[src/rtl/dvsd_param_updown_counter.sv]
// dvsd_param_updown_counter: parametrised up/down counter with modulus, wrap/saturate,
// clock-enable prescaler, synchronous load and registered terminal-count pulse.
module dvsd_param_updown_counter #(
    parameter int              WIDTH    = 4,
    parameter longint unsigned MODULUS  = 16,
    parameter int              SATURATE = 0,
    parameter int              PRESCALE = 1
) (
    input  logic             clk,
    input  logic             reset,
    input  logic             en,
    input  logic             updown,
    input  logic             load,
    input  logic [WIDTH-1:0] load_val,
    output logic [WIDTH-1:0] out,
    output logic             tc,
    output logic             at_limit
);
    localparam int               PW    = PRESCALE > 1 ? $clog2(PRESCALE) : 1;
    localparam logic [WIDTH:0]   MOD_X = (WIDTH+1)'(MODULUS);
    localparam logic [WIDTH-1:0] MAX_W = WIDTH'(MODULUS - 1);
    localparam logic [PW-1:0]    PC_END = PW'(PRESCALE - 1);

    if (MODULUS > (64'd1 << WIDTH) || MODULUS < 2 || PRESCALE == 0 || WIDTH < 1 || WIDTH > 32) begin : g_bad_params
        $error("dvsd_param_updown_counter: illegal WIDTH/MODULUS/PRESCALE");
    end

    logic [PW-1:0]    r_pc;
    logic [WIDTH-1:0] r_out;
    logic             r_tc;
    logic             w_step;
    logic             w_lim;
    logic [WIDTH-1:0] w_nxt;
    logic [WIDTH-1:0] w_ld;

    assign w_step   = en && (r_pc == PC_END);
    assign w_lim    = updown ? (r_out == MAX_W) : (r_out == '0);
    // At a limit the counter either holds (saturate) or jumps to the opposite end
    assign w_nxt    = w_lim ? ((SATURATE != 0) ? r_out : (updown ? '0 : MAX_W))
                            : (updown ? r_out + 1'b1 : r_out - 1'b1);
    assign w_ld     = ({1'b0, load_val} >= MOD_X) ? MAX_W : load_val;
    assign out      = r_out;
    assign tc       = r_tc;
    assign at_limit = w_lim;

    always_ff @(posedge clk or negedge reset) begin
        if (!reset) begin
            r_out <= '0;
            r_pc  <= '0;
            r_tc  <= 1'b0;
        end else if (load) begin
            r_out <= w_ld;
            r_pc  <= '0;
            r_tc  <= 1'b0;
        end else if (en) begin
            r_pc  <= w_step ? '0 : r_pc + PW'(1);
            r_out <= w_step ? w_nxt : r_out;
            r_tc  <= w_step && w_lim;
        end else begin
            r_tc  <= 1'b0;
        end
    end
endmodule

[config.mk]
export PLATFORM = asap7
export DESIGN_NAME = dvsd_param_updown_counter
export DESIGN_NICKNAME = d
export VERILOG_FILES = /design/src/rtl/dvsd_param_updown_counter.sv
export SDC_FILE = /design/constraint.sdc
export NUM_CORES = 1
export LEC_CHECK = 0
export BUFFER_PORTS_ARGS = -buffer_cell BUFx2_ASAP7_75t_R
export CORE_AREA = 1 1 5.1 5.3
export CORNER = WC
export DETAILED_ROUTE_END_ITERATION = 12
export DIE_AREA = 0 0 6.1 6.3
export GPL_ROUTABILITY_DRIVEN = 0
export SYNTH_ARGS = -nofsm -noshare
export SYNTH_HDL_FRONTEND = slang
export SYNTH_SLANG_ARGS = --single-unit
[constraint.sdc]
# times in ps, capacitances in fF
create_clock -name clk -period 580 [get_ports clk]
set_input_delay 58 -clock clk [delete_from_list [all_inputs] [get_ports clk]]
set_output_delay 58 -clock clk [all_outputs]
set_load 0.5 [all_outputs]
Word-level counts from Yosys, hierarchy flattened

Index checks and enable logic that the tools add are counted.

Bitwise logic cells: 1
Equal/unequal tests: 1
Multiplexer cells: 12
Add/subtract/negate cells: 3
Reduce and logical (&&, ||, !) cells: 6

Operators with widths:

| cell                | count |
|---|---|
| $mux 4              | 6 |
| $mux 1              | 6 |
| $add 4x1->4 const B | 1 |
| $eq 4x4->1 const B  | 1 |
| $logic_not 4->1     | 1 |
| $reduce_bool 2->1   | 2 |
| $sub 4x1->4 const B | 1 |
| $logic_and 1x1->1   | 2 |
| $reduce_and 2->1    | 1 |
| $add 1x1->1 const B | 1 |
| $not 1->1           | 1 |

Logic and storage cells: 26
Output and inout bits: 6
Bits in registers: 6
Bits of input ports: 9

Logic depth before layout (Yosys ltp)

Gate-level depths: netlist of run 1.

Depth in word-level cells: 6
Mapped depth: 6
Depth with buffers taken out: 6

Worst setup path before layout of run 1

OpenSTA, ideal clock, no wires.

Kind: reg-to-reg
Start point: register r_out[0], in the netlist out[0]
End point: register r_out[2], in the netlist out[2]
Required time: 541.7 ps
Slack: 219.0 ps
Clock period less this slack: 361.0 ps
Path buffers: 0
Stages on the path, launching flop included: 7
Arrival: 322.7 ps
Setup time: 38.3 ps
Path through: DFFASRHQNx1 > INVx1 > FAx1 > XNOR2x1 > NOR2x1 > XNOR2x2 > OAI21x1

Longest elaborated chain between the ends: 6
Elaborated cells between the ends (all ways): 10

RTL lines:

| element                                   | RTL line | text |
|---|---|---|
| start, declared                           | 29       | `logic [WIDTH-1:0] r_out;` |
| start signal, assigned                    | 52       | `r_out <= w_ld;` |
| start signal, assigned                    | 57       | `r_out <= w_step ? w_nxt : r_out;` |
| $sub 4x1->4, or another cell as far along | 40       | `: (updown ? r_out + 1'b1 : r_out - 1'b1);` |
| $mux 4 or $mux 1 (tied branches)          | 40, 37   |  |
| $mux 4 *                                  | 39       | `assign w_nxt = w_lim ? ((SATURATE != 0) ? r_out : (updown ? '0 : MAX_W))` |
| $mux 4 *                                  | 57       |  |
| $mux 4 *                                  | 55       | `end else if (en) begin` |
| $mux 4 *                                  | 51       | `end else if (load) begin` |

Mark *: on every way between the ends. The rest lies on a longest branch, timed or not. The select of a mux whose other input is x is not followed.
A chain may end at the register's enable or synchronous reset.

Worst setup path in the final report of run 1

Same ends and word-level chain as after synthesis.

==> run_summary.xml, run 1 <==
<?xml version="1.0" encoding="UTF-8"?>
<metrics>
  <group name="sta">
    <metric name="timing.setup.tns" unit="ps">0</metric>
    <metric name="slew_headroom" unit="%">72.3</metric>
    <metric name="layout_min_cycle_time" unit="ps">376</metric>
    <metric name="setup_viol_count_final" unit="">0</metric>
    <metric name="fin_crit_sh" unit="%">64.8</metric>
    <metric name="final_hold_vios" unit="">0</metric>
    <metric name="max_slew.worst_pin.slew" unit="ps">88.5</metric>
    <metric name="fmaxAchievable" unit="MHz">2660</metric>
    <metric name="fin_skew" unit="ps">1.51</metric>
    <metric name="rsz0062_at_grt" unit="">no</metric>
    <metric name="timing_max_transition_violations_final" unit="">0</metric>
  </group>
  <group name="floorplanning">
    <metric name="io_pins" unit="">15</metric>
    <metric name="fp.dieW" unit="um">6.10</metric>
    <metric name="start_util" unit="%">37.0</metric>
    <metric name="die-height" unit="um">6.30</metric>
    <metric name="core_area" unit="sq um">16.4</metric>
    <metric name="design.die.area" unit="sq um">38.4</metric>
    <metric name="number_of_placement_rows" unit="">15</metric>
  </group>
  <group name="drt">
    <metric name="drc" unit="">0</metric>
    <metric name="highest-signal-layer" unit="">M5</metric>
    <metric name="totalWireLength" unit="um">110</metric>
    <metric name="detail_route.iter0.violations" unit="">0</metric>
    <metric name="wire_per_inst" unit="um">1.13</metric>
    <metric name="drt_pre_antenna_iters" unit="">1</metric>
    <metric name="route.antenna.remaining_nets" unit="">0</metric>
    <metric name="m3_wirelength" unit="um">51</metric>
    <metric name="routed_m2_length" unit="um">41</metric>
    <metric name="m4_wirelength" unit="um">10</metric>
    <metric name="via_count" unit="">455</metric>
    <metric name="vias_per_cell" unit="">4.69</metric>
  </group>
  <group name="final_layout">
    <metric name="layoutNonFillerInstCount" unit="">97</metric>
    <metric name="fill_cells" unit="">97</metric>
    <metric name="nNetsFinal" unit="">79</metric>
    <metric name="final_util" unit="%">51.2</metric>
    <metric name="total_area_of_sequential_cells" unit="sq um">2.27</metric>
    <metric name="drive_gt1_share" unit="%">37.3</metric>
    <metric name="area.growth.synth_to_final" unit="%">38.5</metric>
    <metric name="multi_input_comb_area" unit="sq um">3.28</metric>
    <metric name="insertedDiodeCount" unit="">0</metric>
  </group>
  <group name="clock_tree">
    <metric name="cts-resized-gates" unit="">0</metric>
    <metric name="ctsRootBufferMaster" unit="">BUFx2</metric>
    <metric name="post-cts-setup-buffers" unit="">0</metric>
    <metric name="cts.hold.buffers_added" unit="">0</metric>
    <metric name="clock_tree.buffer_depth" unit="">2</metric>
    <metric name="cts_htree_levels" unit="">1</metric>
    <metric name="worst_setup_hold_path_clk_slew" unit="ps">21</metric>
    <metric name="tritoncts" unit="">done</metric>
    <metric name="clock_latency" unit="ps">52</metric>
    <metric name="tritoncts.num_buffers" unit="">3</metric>
    <metric name="tritoncts_num_sinks" unit="">6</metric>
  </group>
  <group name="power">
    <metric name="power_density" unit="nW/um^2">3290</metric>
    <metric name="netSwitchingFraction" unit="%">34.5</metric>
    <metric name="internal_power" unit="mW">0.0181</metric>
    <metric name="seqPwrFrac" unit="%">35.4</metric>
    <metric name="vdd.ir_drop.worst" unit="V">0.000689</metric>
    <metric name="cellLeakagePower" unit="nW">73.4</metric>
    <metric name="power.share.combinational" unit="%">37.0</metric>
    <metric name="p_sw" unit="mW">0.00953</metric>
    <metric name="clock_power_share" unit="%">27.6</metric>
    <metric name="fin_total_pwr" unit="mW">0.0277</metric>
  </group>
  <group name="placement">
    <metric name="dpl.hpwl" unit="um">89.8</metric>
    <metric name="dp.cells" unit="">93</metric>
    <metric name="buffer_ports.inserted" unit="">14</metric>
  </group>
  <group name="synthesis">
    <metric name="netlist_area_before_placement" unit="sq um">6.07</metric>
    <metric name="synthesis.yosys.warnings" unit="">1</metric>
    <metric name="synth.top_cells.by_area" unit="">DFFASRHQNx1 (37%), NOR2x1 (7.2%), XNOR2x2 (5.3%)</metric>
    <metric name="synth.ff_latch_count" unit="">6</metric>
    <metric name="avg_synthesized_cell_area" unit="sq um">0.135</metric>
    <metric name="synthCells" unit="">45</metric>
    <metric name="yosys.area.top_type" unit="">DFFASRHQNx1</metric>
    <metric name="synth_top_area_share" unit="%">37.5</metric>
    <metric name="synth_sequential_area_ratio" unit="%">37.5</metric>
    <metric name="ys_types" unit="">22</metric>
  </group>
  <group name="run_status">
    <metric name="status" unit="">finished clean</metric>
  </group>
  <group name="global_route">
    <metric name="global_route_wire_length_before_repair" unit="um">198</metric>
    <metric name="grtUsageTotal" unit="%">4.13</metric>
    <metric name="first_global_vias" unit="">484</metric>
    <metric name="pin_count_of_the_biggest_net_entering_global_routing" unit="">12</metric>
    <metric name="globalRouteOverflowTotal" unit="">0</metric>
  </group>
  <group name="run">
    <metric name="timing.max_cap.violations" unit="">0</metric>
  </group>
  <group name="worst_hold_path">
    <metric name="worst_hold_path_type" unit="">in -&gt; async</metric>
  </group>
  <group name="critical_path">
    <metric name="cp.arrival" unit="ps">397</metric>
    <metric name="timing_worst_setup_path_type" unit="">reg -&gt; reg</metric>
    <metric name="end_kind" unit="">register</metric>
    <metric name="start_kind" unit="">register</metric>
    <metric name="required" unit="ps">601</metric>
    <metric name="timing.critical_path.fanout_max" unit="">6</metric>
  </group>
</metrics>
==> metal layers <==
layer	track usage, %	vias to the layer above
M3	7.40	25
M5	2.39	0
M4	2.75	9
M7	0	-
M1	-	178
M2	7.98	243
M6	0	0
==> power by group through the flow <==
stage | logic (mW) | registers (mW) | clock network (mW)
4_1_cts | 0.0103 | 0.00980 | 0.00775
3_5_place_dp | 0.0102 | 0.00994 | 0
5_1_grt | 0.0109 | 0.00992 | 0.00828
2_1_floorplan | 0.00748 | 0.00970 | 0
3_3_place_gp | 0.0102 | 0.00995 | 0
6_report | 0.0102 | 0.00980 | 0.00764
==> cell type report <==
cell class	count	share of cell area, %
tie cells	6	3.13
inverters	8	4.69
well taps	30	10.4
clock buffers	3	2.60
repair buffers	15	13.0
multi-input cells	29	39.1
flip-flops and latches	6	27.1
==> state kept, by name, summed over array words and instances, names as in the netlist <==
register / count
r_pc: 1
out: 4
tc: 1
==> per-stage QoR <==
step           setup slack [ps]  cell area, sq um  hold slack (ps)
2_1_floorplan               219              6.28             29.8
3_3_place_gp                204              8.11             57.5
3_5_place_dp                200              8.11             58.0
4_1_cts                     200              8.33            0.553
5_1_grt                     184              8.40             22.4
6_report                    204              8.40             23.6
==> worst max-delay path, cell delays in order, from the launching register on <==
cell and delay (ps):
DFFASRHQNx1 118, INVx1 44, FAx1 45, XNOR2x1 42, NOR2x1 21, XNOR2x2 57
OAI21x1 17
==> synth_stat cells <==
cell         instances
AO21x1               3
OA21x2               2
OR3x1                3
INVx4                1
AND3x1               2
XNOR2x2              2
FAx1                 1
AND5x1               1
BUFx2                1
OR4x1                1
AO21x2               1
NAND2x1              2
OAI21x1              1
DFFASRHQNx1          6
NOR2x1               5
AOI211x1             1
XNOR2x1              1
AO22x1               1
XOR2x1               1
AND2x4               1
INVx1                7
TIEHIx1              1
==> worst paths after layout <==
kind,startpoint,endpoint,slack (ps),depth (start not counted)
worst max register to register,out[0],out[2],204,6
worst min register to register,r_pc,r_pc,108,2
min in group clk,load_val[1],out[1],35,2
max in group asynchronous,reset,r_pc,540,2
worst min-delay path,reset,tc,24,2
worst max-delay path,out[0],out[2],204,6
==> cells in the final DEF (no fill, tap or decap), types with 2 or more instances in the layout <==
| cell type | netlist | routed |
|---|---|---|
| BUFx2 | 1 | 18 |
| OR3x1 | 3 | 3 |
| AO21x1 | 3 | 3 |
| NOR2x1 | 5 | 5 |
| AND3x1 | 2 | 2 |
| OA21x2 | 2 | 2 |
| NAND2x1 | 2 | 2 |
| XNOR2x2 | 2 | 2 |
| TIEHIx1 | 1 | 6 |
| INVx1 | 7 | 7 |
| DFFASRHQNx1 | 6 | 6 |
==> logic make-up (layout without fill, tap and decap cells) <==
group | after synthesis | after routing | synth area share, %
AOI/OAI and AO/OA | 9 | 9 | 16.3
xor gates and xnor gates | 4 | 4 | 11.1
buffers and inverters | 9 | 26 | 7.69
and+or+nand+nor | 15 | 15 | 23.3
other | 1 | 6 | 0.721
adders and majority gates | 1 | 1 | 3.37
DFF | 6 | 6 | 37.5
(Power assumes the default switching activity.)
==> run 2: changes to the inputs <==
==> constraint.sdc (replaced) <==
# times in ps, capacitances in fF
create_clock -name clk -period 330 [get_ports clk]
set_input_delay 33 -clock clk [delete_from_list [all_inputs] [get_ports clk]]
set_output_delay 33 -clock clk [all_outputs]
set_load 0.5 [all_outputs]
==> run_summary.xml, run 2 (same netlist as run 1, synthesis figures left out) <==
<?xml version="1.0" encoding="UTF-8"?>
<metrics>
  <group name="sta">
    <metric name="fin_skew" unit="ps">2.46</metric>
    <metric name="timing_max_transition_violations_final" unit="">0</metric>
    <metric name="fin_crit_sh" unit="%">106</metric>
    <metric name="setup_viol_count_final" unit="">3</metric>
    <metric name="slew_headroom" unit="%">72.9</metric>
    <metric name="max_slew.worst_pin.slew" unit="ps">86.9</metric>
    <metric name="final.setup.worst_slack" unit="ps">-19.5</metric>
    <metric name="fmaxAchievable" unit="MHz">2860</metric>
    <metric name="rsz0062_at_grt" unit="">yes</metric>
    <metric name="final_hold_vios" unit="">0</metric>
    <metric name="layout_min_cycle_time" unit="ps">349</metric>
  </group>
  <group name="global_route">
    <metric name="globalRoutem3Util" unit="%">6.92</metric>
    <metric name="first_global_vias" unit="">478</metric>
    <metric name="grtUsageTotal" unit="%">4.17</metric>
    <metric name="grt_util_m2" unit="%">9.02</metric>
    <metric name="use_m4" unit="%">2.41</metric>
    <metric name="grt_busiest_layer" unit="">M2</metric>
    <metric name="global_route_wire_length_before_repair" unit="um">196</metric>
    <metric name="pin_count_of_the_biggest_net_entering_global_routing" unit="">12</metric>
    <metric name="globalRouteOverflowTotal" unit="">0</metric>
  </group>
  <group name="floorplanning">
    <metric name="fp.dieW" unit="um">6.10</metric>
    <metric name="core_area" unit="sq um">16.4</metric>
    <metric name="number_of_placement_rows" unit="">15</metric>
    <metric name="design.die.area" unit="sq um">38.4</metric>
    <metric name="start_util" unit="%">37.0</metric>
    <metric name="io_pins" unit="">15</metric>
    <metric name="die-height" unit="um">6.30</metric>
  </group>
  <group name="drt">
    <metric name="drc" unit="">0</metric>
    <metric name="drt_pre_antenna_iters" unit="">2</metric>
    <metric name="vias_per_cell" unit="">4.50</metric>
    <metric name="detail_route.iter0.violations" unit="">7</metric>
    <metric name="totalWireLength" unit="um">114</metric>
    <metric name="wire_per_inst" unit="um">1.07</metric>
    <metric name="route.antenna.remaining_nets" unit="">0</metric>
    <metric name="via_count" unit="">482</metric>
  </group>
  <group name="critical_path">
    <metric name="worstSetupPathDepth" unit="">5</metric>
    <metric name="critical_path.top_delay_family" unit="">flip-flops</metric>
    <metric name="cp_cell_sequence" unit="">BUFx3 -&gt; OR4x1 -&gt; INVx1 -&gt; AO21x2 -&gt; BUFx3</metric>
    <metric name="required" unit="ps">297</metric>
    <metric name="crit_path_max_incr_delay" unit="ps">93</metric>
    <metric name="critical_path.n_buffers_inverters" unit="">3</metric>
    <metric name="timing.critical_path.fanout_max" unit="">4</metric>
    <metric name="timing.rr.end" unit="">out[2]</metric>
    <metric name="cp.arrival" unit="ps">316</metric>
    <metric name="setup.worst_path.end" unit="">at_limit</metric>
    <metric name="crit-reg2reg-launch" unit="">out[0]</metric>
    <metric name="end_kind" unit="">output port</metric>
    <metric name="timing_worst_setup_path_type" unit="">reg -&gt; out</metric>
    <metric name="start_kind" unit="">register</metric>
    <metric name="crit_slowest_cell" unit="">DFFASRHQNx1</metric>
    <metric name="rr_worst_depth" unit="">7</metric>
    <metric name="startpoint" unit="">out[1]</metric>
    <metric name="critPathMostFrequentCell" unit="">BUFx3</metric>
    <metric name="reg2reg_setup_slack" unit="ps">-17</metric>
  </group>
  <group name="clock_tree">
    <metric name="tritoncts" unit="">done</metric>
    <metric name="clock_latency" unit="ps">52</metric>
    <metric name="worst_setup_hold_path_clk_slew" unit="ps">20</metric>
    <metric name="tritoncts_num_sinks" unit="">6</metric>
    <metric name="ctsRootBufferMaster" unit="">BUFx2</metric>
    <metric name="tritoncts.num_buffers" unit="">3</metric>
    <metric name="cts_htree_levels" unit="">1</metric>
    <metric name="clock_tree.buffer_depth" unit="">2</metric>
  </group>
  <group name="placement">
    <metric name="dpl_worst_slack" unit="ps">1.78</metric>
    <metric name="buffer_ports.inserted" unit="">14</metric>
    <metric name="dpl.hpwl" unit="um">89.8</metric>
  </group>
  <group name="run_status">
    <metric name="failing_checks" unit="">negative setup slack</metric>
    <metric name="status" unit="">finished with violations</metric>
  </group>
  <group name="worst_hold_path">
    <metric name="worst_hold_path_type" unit="">in -&gt; reg</metric>
    <metric name="worst_hold_path.num_cells" unit="">2</metric>
  </group>
  <group name="final_layout">
    <metric name="largest_reg_flops" unit="">4</metric>
    <metric name="nNetsFinal" unit="">89</metric>
    <metric name="leading_cell_type_in_the_layout_fill_and_taps_excluded" unit="">BUFx2</metric>
    <metric name="insertedDiodeCount" unit="">0</metric>
    <metric name="drive_gt1_share" unit="%">46.8</metric>
    <metric name="commonest_non_fill_non_tap_cells_in_the_layout" unit="">BUFx2 (24), INVx1 (6), DFFASRHQNx1 (6), TIEHIx1 (6), NOR2x1 (5)</metric>
    <metric name="area.growth.synth_to_final" unit="%">51.9</metric>
    <metric name="final_util" unit="%">56.2</metric>
  </group>
  <group name="run">
    <metric name="timing.max_cap.violations" unit="">0</metric>
  </group>
  <group name="power">
    <metric name="cellLeakagePower" unit="nW">87.8</metric>
    <metric name="vdd.ir_drop.worst" unit="V">0.00133</metric>
    <metric name="fin_total_pwr" unit="mW">0.0521</metric>
    <metric name="power_density" unit="nW/um^2">5660</metric>
  </group>
</metrics>
## run 2: how the worst min path moves through the flow
stage	from	slack, ps	end
4_1_cts	load_val[0]	10	out[0]
5_1_grt	load_val[0]	9	out[0]
2_1_floorplan	reset	5	out[0]
6_report	load_val[0]	10	out[0]
3_5_place_dp	reset	32	r_pc
3_3_place_gp	reset	32	r_pc
## run 2: area by class of cell
| type | instances | area (sq um) |
|---|---|---|
| well taps | 30 | 0.875 |
| repair buffers | 25 | 1.88 |
| fillers | 106 | 7.19 |
| multi-input cells | 29 | 3.28 |
| flip-flops and latches | 6 | 2.27 |
| inverters | 8 | 0.423 |
| tie cells | 6 | 0.262 |
| clock buffers | 3 | 0.219 |
## run 2: stage by stage
stage / instance area [sq um] / TNS, ps / hold slack [ps] / cells
after floorplan: 6.30 / -15.0 / 4.75 / 50
after global placement: 8.34 / 0 / 32.1 / 96
after detailed placement: 8.34 / 0 / 32.4 / 96
after CTS: 9.03 / -34.4 / 10.2 / 105
after global routing: 9.21 / -92.6 / 8.74 / 107
final: 9.21 / -53.1 / 10.2 / 107
## run 2: what timing repair did
item                       CTS  global route
setup endpoints to repair    1             4
hold buffers                 2             0
resized for setup            2             3
setup buffers                4             2
hold endpoints to repair     6             0
pin swaps                    0             3
## run 2: routing by layer
layer  wire length [um]  part of all wire, %
M7                    0                    0
M3                   54                   47
M5                    7                  6.1
M6                    0                    0
M4                   11                  9.6
M2                   42                   37
## run 2: power breakdown
group          internal, mW  switching [mW]
Combinational        0.0128         0.00964
Sequential           0.0146         0.00177
Clock               0.00717         0.00598
